### config.mk
export PLATFORM = asap7
export DESIGN_NAME = mac_array_engine_flat
export DESIGN_NICKNAME = d
export VERILOG_FILES = /design/src/rtl/mac_array_engine_if.sv /design/src/rtl/mac_array_engine.sv /design/src/flat_wrapper.sv
export SDC_FILE = /design/constraint.sdc
export NUM_CORES = 1
export LEC_CHECK = 0
export BUFFER_PORTS_ARGS = -buffer_cell BUFx4_ASAP7_75t_R
export CORE_UTILIZATION = 50
export CORNER = BC
export CTS_CLUSTER_SIZE = 14
export DETAILED_ROUTE_END_ITERATION = 8
export GPL_TIMING_DRIVEN = 0
export PLACE_DENSITY = 0.68
export SETUP_SLACK_MARGIN = 10.0
export SLEW_MARGIN = 20
export SYNTH_ARGS = -nofsm -noshare
export SYNTH_HDL_FRONTEND = slang
export SYNTH_SLANG_ARGS = --single-unit
### constraint.sdc
# times in ps, capacitances in fF
create_clock -name clk -period 2230 [get_ports clk]
set_clock_uncertainty 15 [all_clocks]
set_input_delay 111.5 -clock clk [delete_from_list [all_inputs] [get_ports clk]]
set_output_delay 111.5 -clock clk [all_outputs]
set_load 5 [all_outputs]
### src/rtl/mac_array_engine_if.sv
// Operand/result stream bundle for mac_array_engine.
// master = host/consumer side, slave = engine side.
interface mac_array_engine_if #(
  parameter int DW    = 8,
  parameter int ACC_W = 18
);
  logic             start;
  logic             cfg_signed;
  logic             in_val;
  logic             in_rdy;
  logic [DW-1:0]    in_data;
  logic             out_val;
  logic             out_rdy;
  logic [ACC_W-1:0] out_data;
  logic             out_last;
  logic             busy;
  logic             done;
  logic             sat_flag;

  modport master (
    output start, cfg_signed, in_val, in_data, out_rdy,
    input  in_rdy, out_val, out_data, out_last, busy, done, sat_flag
  );
  modport slave (
    input  start, cfg_signed, in_val, in_data, out_rdy,
    output in_rdy, out_val, out_data, out_last, busy, done, sat_flag
  );
endinterface

### src/rtl/mac_array_engine.sv
// C[MxN] = A[MxK] * B[KxN] with LANES parallel MAC lanes, streamed over valid/ready.
// Define MAC_SATURATE_EN for clamping accumulation with sticky sat_flag; default wraps.
module mac_lane #(
  parameter int DW    = 8,
  parameter int ACC_W = 18
) (
  input  logic             clk,
  input  logic             rst,
  input  logic             sgn,
  input  logic             clr,
  input  logic             en,
  input  logic [DW-1:0]    a,
  input  logic [DW-1:0]    b,
  output logic [ACC_W-1:0] acc,
  output logic             sat
);
  logic [2*DW-1:0]  ax, bx, prod_d, prod_q;
  logic [ACC_W-1:0] pext, base, acc_d, acc_q;
`ifdef MAC_SATURATE_EN
  logic [ACC_W:0]   sum;
  logic             ovf;
`endif

  always_comb begin
    ax     = sgn ? {{DW{a[DW-1]}}, a} : {{DW{1'b0}}, a};
    bx     = sgn ? {{DW{b[DW-1]}}, b} : {{DW{1'b0}}, b};
    prod_d = ax * bx;
    pext   = ACC_W'(prod_q);
    if (sgn && prod_q[2*DW-1]) pext = pext | ~ACC_W'({(2*DW){1'b1}});
    base   = clr ? '0 : acc_q;
`ifdef MAC_SATURATE_EN
    // one guard bit decides overflow for both signed and unsigned views
    sum = {sgn & base[ACC_W-1], base} + {sgn & pext[ACC_W-1], pext};
    ovf = sgn ? (sum[ACC_W] ^ sum[ACC_W-1]) : sum[ACC_W];
    if (!ovf)      acc_d = sum[ACC_W-1:0];
    else if (!sgn) acc_d = '1;
    else           acc_d = sum[ACC_W] ? {1'b1, {(ACC_W-1){1'b0}}} : {1'b0, {(ACC_W-1){1'b1}}};
    sat = en & ovf;
`else
    acc_d = base + pext;
    sat   = 1'b0;
`endif
    if (!en) acc_d = acc_q;
  end

  always_ff @(posedge clk) begin
    if (rst) begin
      prod_q <= '0;
      acc_q  <= '0;
    end else begin
      prod_q <= prod_d;
      acc_q  <= acc_d;
    end
  end

  assign acc = acc_q;
endmodule

module mac_array_engine #(
  parameter int param_M = 4,
  parameter int param_K = 4,
  parameter int param_N = 4,
  parameter int DW      = 8,
  parameter int ACC_W   = 2*DW + $clog2(param_K),
  parameter int LANES   = 1
) (
  input  logic clk,
  input  logic rst,
  mac_array_engine_if.slave bus
);
  localparam int MK = param_M*param_K;
  localparam int KN = param_K*param_N;
  localparam int MN = param_M*param_N;
  localparam int G  = param_N/LANES;
  localparam int CW = 16;
  localparam int STAGES = 1;

  generate
    if ((param_N % LANES) != 0) begin : g_bad_lanes
      $error("LANES must divide param_N");
    end
  endgenerate

  typedef enum logic [1:0] {IDLE, LOAD, COMPUTE, DRAIN} state_t;
  state_t state_q, state_d;

  logic [DW-1:0]    a_q [MK], a_d [MK];
  logic [DW-1:0]    b_q [KN], b_d [KN];
  logic [ACC_W-1:0] c_q [MN], c_d [MN];

  logic          sgn_q, sgn_d, issue_q, issue_d, first_q, first_d;
  logic [CW-1:0] in_cnt_q, in_cnt_d, i_q, i_d, g_q, g_d, k_q, k_d, idx_q, idx_d;
  logic [STAGES:0]         vld_pipe_q, vld_pipe_d, last_pipe_q, last_pipe_d;
  logic [STAGES:0][CW-1:0] cidx_pipe_q, cidx_pipe_d;
  logic             in_rdy_q, in_rdy_d, out_val_q, out_val_d, out_last_q, out_last_d;
  logic             busy_q, busy_d, done_q, done_d, sat_q, sat_d;
  logic [ACC_W-1:0] out_data_q, out_data_d;

  logic [DW-1:0]                   lane_a;
  logic [LANES-1:0][DW-1:0]        lane_b;
  logic [LANES-1:0][ACC_W-1:0]     lane_acc;
  logic [LANES-1:0]                lane_sat;

  always_comb begin
    lane_a = a_q[int'(i_q)*param_K + int'(k_q)];
    for (int l = 0; l < LANES; l++)
      lane_b[l] = b_q[int'(k_q)*param_N + int'(g_q)*LANES + l];
  end

  generate
    for (genvar l = 0; l < LANES; l++) begin : g_lane
      mac_lane #(.DW(DW), .ACC_W(ACC_W)) u_lane (
        .clk(clk), .rst(rst), .sgn(sgn_q), .clr(first_q), .en(vld_pipe_q[0]),
        .a(lane_a), .b(lane_b[l]), .acc(lane_acc[l]), .sat(lane_sat[l])
      );
    end
  endgenerate

  always_comb begin
    state_d = state_q;  sgn_d = sgn_q;  issue_d = issue_q;  first_d = first_q;
    in_cnt_d = in_cnt_q;  i_d = i_q;  g_d = g_q;  k_d = k_q;  idx_d = idx_q;
    in_rdy_d = in_rdy_q;  out_val_d = out_val_q;  out_last_d = out_last_q;
    out_data_d = out_data_q;  busy_d = busy_q;  done_d = 1'b0;
    sat_d = sat_q | (|lane_sat);
    a_d = a_q;  b_d = b_q;  c_d = c_q;
    vld_pipe_d  = {vld_pipe_q[STAGES-1:0], 1'b0};
    last_pipe_d = {last_pipe_q[STAGES-1:0], 1'b0};
    cidx_pipe_d = {cidx_pipe_q[STAGES-1:0], CW'(0)};

    // issue stage: walk (i, group, k) with k innermost
    if (issue_q) begin
      vld_pipe_d[0]  = 1'b1;
      first_d        = (k_q == '0);
      last_pipe_d[0] = (k_q == CW'(param_K-1));
      cidx_pipe_d[0] = CW'(int'(i_q)*param_N + int'(g_q)*LANES);
      k_d = k_q + 1'b1;
      if (k_q == CW'(param_K-1)) begin
        k_d = '0;
        g_d = g_q + 1'b1;
        if (g_q == CW'(G-1)) begin
          g_d = '0;
          i_d = i_q + 1'b1;
          if (i_q == CW'(param_M-1)) begin
            i_d = '0;
            issue_d = 1'b0;
          end
        end
      end
    end

    if (vld_pipe_q[STAGES] && last_pipe_q[STAGES])
      for (int l = 0; l < LANES; l++) c_d[int'(cidx_pipe_q[STAGES]) + l] = lane_acc[l];

    case (state_q)
      IDLE: if (bus.start) begin
        state_d = LOAD;  sgn_d = bus.cfg_signed;  sat_d = 1'b0;
        in_cnt_d = '0;  in_rdy_d = 1'b1;  busy_d = 1'b1;
      end
      LOAD: if (bus.in_val && in_rdy_q) begin
        if (int'(in_cnt_q) < MK) a_d[int'(in_cnt_q)] = bus.in_data;
        else                     b_d[int'(in_cnt_q) - MK] = bus.in_data;
        in_cnt_d = in_cnt_q + 1'b1;
        if (in_cnt_q == CW'(MK+KN-1)) begin
          state_d = COMPUTE;  in_rdy_d = 1'b0;  issue_d = 1'b1;
          i_d = '0;  g_d = '0;  k_d = '0;
        end
      end
      COMPUTE: if (vld_pipe_q[STAGES] && last_pipe_q[STAGES] &&
                   cidx_pipe_q[STAGES] == CW'(MN-LANES)) begin
        // c_d forwards the element written on this same edge when MN == LANES
        state_d = DRAIN;  out_val_d = 1'b1;  idx_d = '0;
        out_data_d = c_d[0];  out_last_d = (MN == 1);
      end
      DRAIN: if (bus.out_rdy) begin
        if (idx_q == CW'(MN-1)) begin
          state_d = IDLE;  out_val_d = 1'b0;  out_last_d = 1'b0;
          out_data_d = '0;  busy_d = 1'b0;  done_d = 1'b1;
        end else begin
          idx_d = idx_q + 1'b1;
          out_data_d = c_q[int'(idx_q) + 1];
          out_last_d = (idx_q == CW'(MN-2));
        end
      end
      default: state_d = IDLE;
    endcase
  end

  always_ff @(posedge clk) begin
    if (rst) begin
      state_q <= IDLE;  sgn_q <= 1'b0;  issue_q <= 1'b0;  first_q <= 1'b0;
      in_cnt_q <= '0;  i_q <= '0;  g_q <= '0;  k_q <= '0;  idx_q <= '0;
      vld_pipe_q <= '0;  last_pipe_q <= '0;  cidx_pipe_q <= '0;
      in_rdy_q <= 1'b0;  out_val_q <= 1'b0;  out_last_q <= 1'b0;  out_data_q <= '0;
      busy_q <= 1'b0;  done_q <= 1'b0;  sat_q <= 1'b0;
    end else begin
      state_q <= state_d;  sgn_q <= sgn_d;  issue_q <= issue_d;  first_q <= first_d;
      in_cnt_q <= in_cnt_d;  i_q <= i_d;  g_q <= g_d;  k_q <= k_d;  idx_q <= idx_d;
      vld_pipe_q <= vld_pipe_d;  last_pipe_q <= last_pipe_d;  cidx_pipe_q <= cidx_pipe_d;
      in_rdy_q <= in_rdy_d;  out_val_q <= out_val_d;  out_last_q <= out_last_d;
      out_data_q <= out_data_d;  busy_q <= busy_d;  done_q <= done_d;  sat_q <= sat_d;
    end
  end

  // operand/result buffers hold don't-care contents across reset
  always_ff @(posedge clk) begin
    a_q <= a_d;
    b_q <= b_d;
    c_q <= c_d;
  end

  assign bus.in_rdy   = in_rdy_q;
  assign bus.out_val  = out_val_q;
  assign bus.out_data = out_data_q;
  assign bus.out_last = out_last_q;
  assign bus.busy     = busy_q;
  assign bus.done     = done_q;
  assign bus.sat_flag = sat_q;
endmodule

### src/flat_wrapper.sv
// flat-port wrapper written by rule: the top's interface ports become plain ports
module mac_array_engine_flat 
#(
  parameter int param_M = 4,
  parameter int param_K = 4,
  parameter int param_N = 4,
  parameter int DW      = 8,
  parameter int ACC_W   = 2*DW + $clog2(param_K),
  parameter int LANES   = 1
)
  (clk, rst, bus_start, bus_cfg_signed, bus_in_val, bus_in_data, bus_out_rdy, bus_in_rdy, bus_out_val, bus_out_data, bus_out_last, bus_busy, bus_done, bus_sat_flag);
  mac_array_engine_if #(.DW(DW), .ACC_W(ACC_W)) bus_i ();
  input  logic clk;
  input  logic rst;
  input wire logic [$bits(bus_i.start)-1:0] bus_start;
  input wire logic [$bits(bus_i.cfg_signed)-1:0] bus_cfg_signed;
  input wire logic [$bits(bus_i.in_val)-1:0] bus_in_val;
  input wire logic [$bits(bus_i.in_data)-1:0] bus_in_data;
  input wire logic [$bits(bus_i.out_rdy)-1:0] bus_out_rdy;
  output wire logic [$bits(bus_i.in_rdy)-1:0] bus_in_rdy;
  output wire logic [$bits(bus_i.out_val)-1:0] bus_out_val;
  output wire logic [$bits(bus_i.out_data)-1:0] bus_out_data;
  output wire logic [$bits(bus_i.out_last)-1:0] bus_out_last;
  output wire logic [$bits(bus_i.busy)-1:0] bus_busy;
  output wire logic [$bits(bus_i.done)-1:0] bus_done;
  output wire logic [$bits(bus_i.sat_flag)-1:0] bus_sat_flag;
  assign bus_i.start = bus_start;
  assign bus_i.cfg_signed = bus_cfg_signed;
  assign bus_i.in_val = bus_in_val;
  assign bus_i.in_data = bus_in_data;
  assign bus_i.out_rdy = bus_out_rdy;
  assign bus_in_rdy = bus_i.in_rdy;
  assign bus_out_val = bus_i.out_val;
  assign bus_out_data = bus_i.out_data;
  assign bus_out_last = bus_i.out_last;
  assign bus_busy = bus_i.busy;
  assign bus_done = bus_i.done;
  assign bus_sat_flag = bus_i.sat_flag;
  mac_array_engine #(.param_M(param_M), .param_K(param_K), .param_N(param_N), .DW(DW), .ACC_W(ACC_W), .LANES(LANES)) u_core (.clk(clk), .rst(rst), .bus(bus_i));
endmodule
==> results of run 1 <==
## stage by stage
step	power [W]	hold WS (ps)	setup WS (ps)
CTS	0.00323	14.6	1369
finish	0.00321	13.8	1368
detailed placement	0.00281	18.0	1373
global route	0.00332	15.0	1344
global placement	0.00281	18.0	1379
floorplan	0.00267	17.8	1462
## state kept, by name, summed over array words and instances, names as in the netlist, 2 cells and up
signal,cells
u_core.cidx_pipe_q,16
u_core.g_lane.u_lane.acc,18
u_core.g_lane.u_lane.prod_q,16
u_core.k_q,16
u_core.i_q,16
u_core.b_q,128
u_core.idx_q,16
u_core.cidx_pipe_d,16
u_core.last_pipe_q,2
u_core.bus.out_data,18
u_core.vld_pipe_q,2
u_core.g_q,16
u_core.state_q,2
u_core.in_cnt_q,16
u_core.a_q,128
u_core.c_q,288
## critical path: cells and delay by family, from the launching register on
kind	cells	cell delay (ps)
fa+ha+maj	12	402
buf+inv	7	181
compound gates	5	86
simple gates	3	67
flops	1	46
xor+xnor	1	35
## metal layers
| layer | global-route usage (%) | wire length [um] | vias to the layer above |
|---|---|---|---|
| M1 | - | - | 14900 |
| M2 | 31.3 | 5500 | 22800 |
| M3 | 29.0 | 7380 | 2451 |
| M4 | 2.01 | 1320 | 275 |
| M5 | 2.70 | 426 | 4 |
| M6 | 0 | 0 | 4 |
| M7 | 0.0743 | 12 | - |
## layout by cell type (no fill, tap or decap), types with 5 or more instances in the layout
cell type | synthesis | layout
AND2x2 | 194 | 194
AND3x1 | 118 | 118
AND4x1 | 25 | 25
AND5x1 | 17 | 17
AO21x1 | 195 | 195
AO221x1 | 13 | 13
AO22x1 | 12 | 12
AO32x1 | 26 | 26
AOI211x1 | 7 | 7
AOI21x1 | 65 | 65
BUFx16f | 0 | 54
BUFx2 | 341 | 342
BUFx3 | 11 | 11
BUFx4 | 0 | 34
BUFx6f | 8 | 8
BUFx8 | 0 | 5
DFFHQNx1 | 722 | 722
FAx1 | 74 | 74
INVx1 | 392 | 392
MAJx2 | 37 | 37
NAND2x1 | 794 | 794
NAND3x1 | 10 | 10
NOR2x1 | 68 | 68
OA211x2 | 254 | 254
OA21x2 | 563 | 563
OA22x2 | 18 | 18
OAI21x1 | 51 | 51
OAI22x1 | 7 | 7
OR2x2 | 64 | 64
OR3x1 | 172 | 172
OR4x1 | 28 | 28
OR5x1 | 10 | 10
XNOR2x2 | 94 | 94
XOR2x2 | 55 | 55
## power breakdown
part           internal (W)  leakage [nW]  switching (W)  total (W)
sequential         0.000546           100     0.00000822   0.000554
clock              0.000241          19.0       0.000185   0.000425
combinational       0.00131           343       0.000923    0.00223
total               0.00209           463        0.00112    0.00321
## layout make-up
| cell class | count | share of cell area, % |
|---|---|---|
| repair buffers | 34 | 0.580 |
| plain buffers | 368 | 4.76 |
| well taps | 311 | 1.52 |
| clock inverters | 1 | 0.0244 |
| clock buffers | 61 | 3.13 |
| multi-input cells | 2995 | 51.9 |
| inverters | 396 | 2.91 |
| flip-flops and latches | 722 | 35.2 |
| tie cells | 1 | 0.00731 |
## worst paths after layout
kind / from / end / slack, ps / cells after the start
max: u_core.g_q[1]$_SDFF_PP0_ / u_core.g_lane[0].u_lane.prod_q[15]$_SDFF_PP0_ / 1368 / 28
min: u_core.cidx_pipe_d[20]$_SDFF_PP0_ / u_core.cidx_pipe_q[20]$_SDFF_PP0_ / 14 / 1
max reg2reg: u_core.g_q[1]$_SDFF_PP0_ / u_core.g_lane[0].u_lane.prod_q[15]$_SDFF_PP0_ / 1368 / 28
min reg2reg: u_core.cidx_pipe_d[20]$_SDFF_PP0_ / u_core.cidx_pipe_q[20]$_SDFF_PP0_ / 14 / 1
## logic make-up (layout without fill, tap and decap cells)
family | Yosys count | count (layout)
XOR/XNOR | 150 | 150
other | 1 | 1
flip-flops | 722 | 722
buffers and inverters | 764 | 860
AND/OR/NAND/NOR | 1509 | 1509
AO/OA/AOI/OAI | 1225 | 1225
adder cells (fa/ha/maj) | 111 | 111
==> impl_metrics.json, run 1 <==
{
  "postRouteAntennaNets": 0,
  "path_class": "reg2reg",
  "synth_comb_area_leader": "simple AND/OR/NAND/NOR gates",
  "seq_area_um2": 211,
  "syn2layout_area_growth_pct": 5.54,
  "stdcell_area_um2": 598,
  "initial_core_util_pct": 50.3,
  "synth-main-ff-cell": "DFFHQNx1",
  "cts_setup_buffers": 0,
  "cp_data_arrival_time_ps": 916,
  "hold_path_class": "reg2reg",
  "remaining_drc_errors": 0,
  "grt_max_degree": 15,
  "clkTransAtPathRegs_ps": 11,
  "setup_tns_ps": 0,
  "power_density_mw_per_mm2": 5360,
  "synth_top_area_share_pct": 37.1,
  "fillCellCount": 5991,
  "synth.yosys.warnings": 1,
  "cts_resized": 0,
  "dr.pass1.iters": 4,
  "first_iter_violations": 967,
  "synthTopCellsByArea": "DFFHQNx1 37%, NAND2x1 12%, OA21x2 10%",
  "synth_most_common_cell": "NAND2x1",
  "clock_sinks": 722,
  "status": "finished clean",
  "via_count": 40400,
  "clk_latency_ps": 84,
  "leakage_nw": 463,
  "placed_area_um2": 580,
  "critPathMaxFanout": 10,
  "worstMarginPinSlew_ps": 99.6,
  "cts_root_buf": "BUFx8",
  "slowest_stage": "FAx1",
  "clock_path_buffers": 3,
  "instances_no_fill": 4889,
  "rsz0062_at_grt": "no",
  "finalCriticalPeriod_ps": 862,
  "fin_util_pct": 53.1,
  "h-tree-depth": 2,
  "max_slew_margin_pct": 68.9,
  "async_flop_share_pct": 0,
  "viasPerCell": 8.27,
  "ys_ff_latch": 722,
  "tritoncts": "built",
  "synthSimpleGateAreaFrac_pct": 23.8,
  "synth_cell_types": 49,
  "rows": 124,
  "antennaDiodeCount": 0,
  "synthCells": 4482,
  "cts_buffers": 57,
  "first_global_vias": 34700,
  "routed_wl_mm": 14.6,
  "dp_hpwl_mm": 10.8,
  "coreArea_mm2": 0.00113,
  "cts_hold_buf": 0,
  "dieArea_mm2": 0.00127,
  "fmax_ghz": 1.16,
  "fp.dieH_um": 35.7,
  "chipWidth_um": 35.7,
  "wl_per_cell_um": 3.00,
  "drv_slew": 0,
  "cp_common_cell": "MAJx2",
  "syn_avg_cell_area_um2": 0.127,
  "crit_required_ps": 2285,
  "overflow": 0,
  "synth_area_um2": 567,
  "multi_input_area_um2": 311,
  "nets": 4663,
  "io_pins": 38,
  "synthXorXnorAreaFrac_pct": 4.25,
  "grt_use_total_pct": 13.5,
  "ys_top_cells_by_count": "794 x NAND2x1, 722 x DFFHQNx1, 563 x OA21x2, 392 x INVx1, 341 x BUFx2",
  "finalSetupViolCount": 0,
  "syn_nets": 4570,
  "dp_cells": 4827,
  "critPathLaunchType": "flop",
  "timing.final.crit_share_pct": 38.6,
  "grt_pass1_wl_mm": 21.0,
  "hold_violations": 0,
  "gp_congestion": 0.610,
  "yosys.area.top_type": "DFFHQNx1",
  "cap_violations": 0,
  "max-vdd-ir-drop_mv": 7.96,
  "synth_compound_area_share_pct": 23.2,
  "slowest_delay_ps": 64,
  "crit_path_end_kind": "flop",
  "io_buffers": 34,
  "ys_seq_area_share_pct": 37.1,
  "layout-drive-gt1-share_pct": 38.6,
  "synth-adder-area-share_pct": 3.52
}
(Power assumes the default switching activity.)
==> run 2, diff against run 1 <==
- ABC_AREA: default -> 1
- clock period: 2230 -> 820 ps (I/O delays scaled with it)
==> run 2 against run 1 <==
Compared with the run above: power up 89%; clock-buffer cell count down 3; wire length down 1.7%; hold slack worse by 5.0 ps; worst setup slack worse by 1300 ps; global-route usage down 0.13 points; cell count up 3.2%; register-to-register slack worse by 1300 ps.
==> impl_metrics.json, run 2 <==
{
  "fmax_ghz": 1.29,
  "finalSetupViolCount": 0,
  "hold_violations": 0,
  "crit_path_end_kind": "flop",
  "cts_root_buf": "BUFx8",
  "fillCellCount": 5921,
  "top_regs": "u_core.c_q: 288 flops, u_core.a_q: 128 flops, u_core.b_q: 128 flops",
  "timing.final.crit_share_pct": 94.6,
  "h-tree-depth": 2,
  "worst-path-buf-inv": 10,
  "ys_seq_area_share_pct": 37.1,
  "io_pins": 38,
  "top_register": "u_core.c_q",
  "yosys.area.top_type": "DFFHQNx1",
  "dieArea_mm2": 0.00127,
  "largest_reg_flops": 288,
  "dp_hpwl_mm": 10.8,
  "worstMarginPinSlew_ps": 93.0,
  "ys_ff_latch": 722,
  "via_count": 40300,
  "clock_power_share_pct": 18.7,
  "synth_top_area_share_pct": 37.1,
  "post-place-ws_ps": 3.60,
  "hold_path_end": "u_core.idx_q[7]$_SDFFE_PP0P_",
  "swShare_pct": 39.9,
  "postRouteAntennaNets": 0,
  "clock_sinks": 722,
  "antennaDiodeCount": 0,
  "rsz0062_at_grt": "no",
  "cts_buffers": 57,
  "remaining_drc_errors": 0,
  "nets": 4820,
  "overflow": 0,
  "coreArea_mm2": 0.00113,
  "layout_commonest_cell": "DFFHQNx1",
  "cp_common_cell": "INVx1",
  "leakage_nw": 421,
  "synth-main-ff-cell": "DFFHQNx1",
  "drv_slew": 0,
  "max-vdd-ir-drop_mv": 11.0,
  "clock_path_buffers": 3,
  "synthTopCellsByArea": "DFFHQNx1 37%, AO21x1 11%, NOR2x1 9.9%",
  "power_density_mw_per_mm2": 10100,
  "critPathLaunchType": "flop",
  "setup_slack_ps": 44.5,
  "io_buffers": 35,
  "cap_violations": 0,
  "grt_use_total_pct": 13.3,
  "grt_max_degree": 16,
  "fp.dieH_um": 35.7,
  "dr.pass1.iters": 5,
  "synth.yosys.warnings": 1,
  "hold_path_class": "in2reg",
  "first_iter_violations": 825,
  "cp_data_arrival_time_ps": 823,
  "rows": 124,
  "r2r_end": "u_core.g_lane[0].u_lane.prod_q[15]$_SDFF_PP0_",
  "min_path_cells": 7,
  "synth_area_um2": 567,
  "tritoncts": "built",
  "syn_avg_cell_area_um2": 0.124,
  "syn_nets": 4670,
  "min_from": "rst",
  "power.share.sequential_pct": 24.8,
  "routed_wl_mm": 14.4,
  "critPathMaxFanout": 5,
  "ys_top_cells_by_count": "722 x DFFHQNx1, 695 x AO21x1, 644 x NOR2x1, 528 x INVx1, 305 x NAND2x1",
  "finalCriticalPeriod_ps": 775,
  "clkTransAtPathRegs_ps": 11,
  "wl_per_cell_um": 2.85,
  "synthCells": 4582,
  "clk_latency_ps": 85,
  "slowest_delay_ps": 58,
  "path_class": "reg2reg",
  "r2r_slack_ps": 45,
  "grt_pass1_wl_mm": 21.0,
  "chipWidth_um": 35.7,
  "layout-drive-gt1-share_pct": 21.3,
  "synth_most_common_cell": "DFFHQNx1",
  "first_global_vias": 35100,
  "final_cell_mix": "721 x DFFHQNx1, 694 x AO21x1, 642 x NOR2x1, 526 x INVx1, 302 x NAND2x1",
  "async_flop_share_pct": 0,
  "crit_required_ps": 868,
  "cpLargestDelayFamily": "adder cells",
  "p_int_w": 0.00365,
  "max_slew_margin_pct": 70.9,
  "power_switching_w": 0.00242,
  "viasPerCell": 8.00,
  "syn2layout_area_growth_pct": 6.46,
  "status": "finished clean",
  "initial_core_util_pct": 50.3,
  "pwr-share-comb_pct": 56.5,
  "slowest_stage": "FAx1",
  "gp_congestion": 0.619,
  "r2r_cells": 33,
  "synth_cell_types": 52,
  "setup_tns_ps": 0,
  "r2r-start": "u_core.k_q[1]$_SDFF_PP0_"
}
run 2: cell types whose count changed after synthesis, moves of 73 or more:
| cell | before | now |
|---|---|---|
| BUFx2 | 341 | 217 |
| OA21x2 | 563 | 214 |
| NAND2x1 | 794 | 305 |
| XNOR2x2 | 94 | 21 |
| OAI21x1 | 51 | 143 |
| NOR2x1 | 68 | 644 |
| INVx1 | 392 | 528 |
| AO21x1 | 195 | 695 |
| AOI21x1 | 65 | 157 |
| OA211x2 | 254 | 32 |
| OR3x1 | 172 | 3 |
| AND3x1 | 118 | 248 |
run 2: final cells by class:
| cell class | instances | area, um^2 | area share, % |
|---|---|---|---|
| Buffer | 268 | 23.5 | 3.89 |
| Clock buffer | 58 | 17.7 | 2.93 |
| Clock inverter | 3 | 1.01 | 0.167 |
| Inverter | 544 | 24.3 | 4.03 |
| Multi-Input combinational cell | 3046 | 310 | 51.3 |
| Sequential cell | 722 | 211 | 34.9 |
| Tap cell | 311 | 9.07 | 1.50 |
| Tie cell | 1 | 0.0437 | 0.00725 |
| Timing Repair Buffer | 92 | 7.92 | 1.31 |
run 2: worst max-delay path by stage:
stage,cells after the start,start,to,slack (ps)
floorplan,37,u_core.g_q[0]$_SDFF_PP0_,u_core.g_lane[0].u_lane.prod_q[15]$_SDFF_PP0_,98
global placement,36,u_core.g_q[1]$_SDFF_PP0_,u_core.g_lane[0].u_lane.prod_q[15]$_SDFF_PP0_,5
detailed placement,36,u_core.g_q[1]$_SDFF_PP0_,u_core.g_lane[0].u_lane.prod_q[15]$_SDFF_PP0_,4
CTS,37,u_core.g_q[1]$_SDFF_PP0_,u_core.g_lane[0].u_lane.prod_q[15]$_SDFF_PP0_,10
global route,37,u_core.g_q[0]$_SDFF_PP0_,u_core.g_lane[0].u_lane.prod_q[15]$_SDFF_PP0_,6
finish,33,u_core.k_q[1]$_SDFF_PP0_,u_core.g_lane[0].u_lane.prod_q[15]$_SDFF_PP0_,45
run 2: what timing repair did:
action / in CTS / in global routing
setup buffers: 1 / 12
endpoints found under the setup margin: 1 / 1
gates cloned: 0 / 0
hold buffers: 44 / 0
pin swaps: 2 / 14
endpoints found under the hold margin: 217 / 0
gates resized for setup: 0 / 31
run 2: metrics by stage:
step | util [%] | cells | total power [W] | area, um^2 | hold slack [ps]
2_1_floorplan | - | 4582 | 0.00465 | 567 | 17.8
3_5_place_dp | 51.5 | 4928 | 0.00493 | 580 | 18.4
4_1_cts | 53.4 | 5034 | 0.00604 | 602 | 2.25
6_report | 53.6 | 5045 | 0.00607 | 604 | 8.79
3_3_place_gp | 51.5 | 4928 | 0.00491 | 580 | 18.2
5_1_grt | 53.6 | 5045 | 0.00629 | 604 | 5.25
run 2: logic make-up (layout without fill, tap and decap cells):
| kind of cell | Yosys count | count (layout) | synth area share [%] |
|---|---|---|---|
| simple gates | 1487 | 1487 | 23.9 |
| compound gates | 1389 | 1389 | 25.2 |
| buf+inv | 813 | 965 | 8.32 |
| flops | 722 | 722 | 37.1 |
| xor+xnor | 94 | 94 | 2.67 |
| fa+ha+maj | 76 | 76 | 2.71 |
| other cells | 1 | 1 | 0.00771 |
run 2: per-layer routing:
metal	wire (um)	track usage (%)	share of wire, %
M2	5500	31.8	38
M3	7210	28.3	50
M4	1440	2.67	10
M5	240	1.66	1.7
M6	1	0	0.0069
M7	0	0	0
run 2: power by group through the flow:
| stage | Clock (W) | Combinational, W | Sequential [W] |
|---|---|---|---|
| final | 0.00114 | 0.00343 | 0.00150 |
| after floorplan | 0 | 0.00311 | 0.00154 |
| after global placement | 0 | 0.00336 | 0.00155 |
| after CTS | 0.00114 | 0.00340 | 0.00150 |
| after detailed placement | 0 | 0.00338 | 0.00155 |
| after global routing | 0.00118 | 0.00360 | 0.00151 |
run 2: tightest hold or removal path: stages:
cell and delay [ps]:
BUFx2 10, BUFx4 17, BUFx2 13, INVx1 8, AND2x2 17, OAI21x1 5, AOI21x1 5
==> run 3, diff against run 2 <==
- MAX_ROUTING_LAYER: default -> M5
==> run 3 against run 2 <==
Compared with the run above: highest routed layer is now M5; sequential power about the same; via count down 0.56%; critical path depth up 1; combinational power about the same; clock-buffer cell count unchanged; register-to-register slack worse by 3 ps; wire length down 0.13%; worst setup slack worse by 2.9 ps; die area unchanged; largest cell class unchanged; cell count about the same; sequential share of layout area about the same.
==> impl_metrics.json, run 3 (synthesis results as in run 2) <==
{
  "status": "finished clean",
  "rsz0062_at_grt": "no",
  "grt_max_degree": 16,
  "cp_data_arrival_time_ps": 835,
  "critPathLaunchType": "flop",
  "clkTransAtPathRegs_ps": 11,
  "nets": 4816,
  "setup_tns_ps": 0,
  "overflow": 0,
  "cp_common_cell": "INVx1",
  "dieArea_mm2": 0.00127,
  "gp_congestion": 0.674,
  "multi_input_area_um2": 310,
  "path_class": "reg2reg",
  "antennaDiodeCount": 0,
  "clock_sinks": 722,
  "top_regs": "u_core.c_q: 288 flops, u_core.a_q: 128 flops, u_core.b_q: 128 flops",
  "initial_core_util_pct": 50.3,
  "cap_violations": 0,
  "power_density_mw_per_mm2": 10100,
  "first_iter_violations": 875,
  "grt_pass1_wl_mm": 21.0,
  "crit_path_end_kind": "flop",
  "critPathMaxFanout": 10,
  "routed_wl_mm": 14.4,
  "max_slew_margin_pct": 71.1,
  "io_pins": 38,
  "max-vdd-ir-drop_mv": 11.1,
  "seq_area_um2": 211,
  "finalCriticalPeriod_ps": 778,
  "cts_root_buf": "BUFx8",
  "dr.pass1.iters": 5,
  "rows": 124,
  "postRouteAntennaNets": 0,
  "r2r_slack_ps": 42,
  "viasPerCell": 7.96,
  "placed_area_um2": 580,
  "timing.final.crit_share_pct": 94.9,
  "fmax_ghz": 1.28,
  "hold_violations": 0,
  "fp.dieH_um": 35.7,
  "layout-drive-gt1-share_pct": 21.2,
  "via_count": 40100,
  "r2r-start": "u_core.k_q[1]$_SDFF_PP0_",
  "fin_hold_ws_ps": 7.74,
  "worstMarginPinSlew_ps": 92.4,
  "hold_path_class": "in2reg",
  "syn2layout_area_growth_pct": 6.41,
  "fillCellCount": 5921,
  "r2r_end": "u_core.g_lane[0].u_lane.prod_q[15]$_SDFF_PP0_",
  "chipWidth_um": 35.7,
  "grt_use_total_pct": 17.3,
  "coreArea_mm2": 0.00113,
  "startpoint": "u_core.k_q[1]$_SDFF_PP0_",
  "slowest_stage": "FAx1",
  "io_buffers": 35,
  "clk_latency_ps": 86,
  "dp_hpwl_mm": 10.8,
  "h-tree-depth": 2,
  "final_cell_mix": "720 x DFFHQNx1, 694 x AO21x1, 642 x NOR2x1, 526 x INVx1, 302 x NAND2x1",
  "finalSetupViolCount": 0,
  "wl_per_cell_um": 2.85,
  "drv_slew": 0,
  "crit_path_end": "u_core.g_lane[0].u_lane.prod_q[15]$_SDFF_PP0_",
  "clock_path_buffers": 3,
  "top_register": "u_core.c_q",
  "slowest_delay_ps": 58,
  "first_global_vias": 35000,
  "cts_buffers": 57,
  "leakage_nw": 421,
  "stdcell_area_um2": 603,
  "layout_commonest_cell": "DFFHQNx1",
  "largest_reg_flops": 288,
  "fin_util_pct": 53.6,
  "crit_required_ps": 877,
  "r2r_cells": 34,
  "remaining_drc_errors": 0,
  "tritoncts": "built"
}
[run 3: report_power, final]
part	total, W	internal, W	switching (W)	leakage (nW)
Clock	0.00113	0.000626	0.000509	18.4
Combinational	0.00343	0.00155	0.00188	299
Sequential	0.00150	0.00147	0.0000344	103
[run 3: routing by layer]
| layer | routed length (um) | vias up | global-route usage, % |
|---|---|---|---|
| M3 | 7210 | 2304 | 28.5 |
| M6 | 0 | 0 | - |
| M2 | 5550 | 22500 | 31.8 |
| M5 | 210 | 0 | 1.46 |
| M4 | 1400 | 169 | 2.59 |
| M1 | - | 15100 | - |
| M7 | 0 | - | - |
[run 3: worst min path at each step]
stage / cells past startpoint / to / slack, ps / from
after floorplan: 1 / u_core.cidx_pipe_q[17]$_SDFF_PP0_ / 18 / u_core.cidx_pipe_d[17]$_SDFF_PP0_
after global placement: 1 / u_core.cidx_pipe_q[23]$_SDFF_PP0_ / 18 / u_core.cidx_pipe_d[23]$_SDFF_PP0_
after detailed placement: 1 / u_core.cidx_pipe_q[23]$_SDFF_PP0_ / 18 / u_core.cidx_pipe_d[23]$_SDFF_PP0_
after CTS: 7 / u_core.idx_q[7]$_SDFFE_PP0P_ / 2 / rst
after global routing: 4 / u_core.a_q[54]$_DFFE_PP_ / 5 / bus_in_data[6]
final: 5 / u_core.g_lane[0].u_lane.acc[4]$_SDFFE_PP0P_ / 8 / rst
[run 3: per-stage QoR]
stage               total power [W]  setup WS [ps]  std cells
floorplan                   0.00465           98.1       4582
global placement            0.00491           5.08       4928
detailed placement          0.00493           3.39       4928
CTS                         0.00604           10.2       5032
global route                0.00628           5.82       5041
finish                      0.00607           41.6       5041
[run 3: critical path, delay by kind of cell, from the launching register on]
family          cells  cell delay [ps]
compound gates      6               70
simple gates        9              144
flops               1               54
buf+inv            12              209
xor+xnor            2               49
fa+ha+maj           5              210
[run 3: timing repair]
item | 4_1_cts | 5_1_grt
setup buffers | 1 | 10
hold buffers | 42 | 0
cloned | 0 | 0
resized for setup | 0 | 33
endpoints found under the setup margin | 1 | 1
hold endpoints to repair | 217 | 0
pin swaps | 2 | 13
[run 3: area by class of cell]
type	count	share of cell area [%]
Tap cell	311	1.50
Clock inverter	3	0.167
Buffer	268	3.89
Clock buffer	58	2.93
Timing Repair Buffer	88	1.26
Multi-Input combinational cell	3046	51.3
Sequential cell	722	34.9
Tie cell	1	0.00725
Inverter	544	4.04
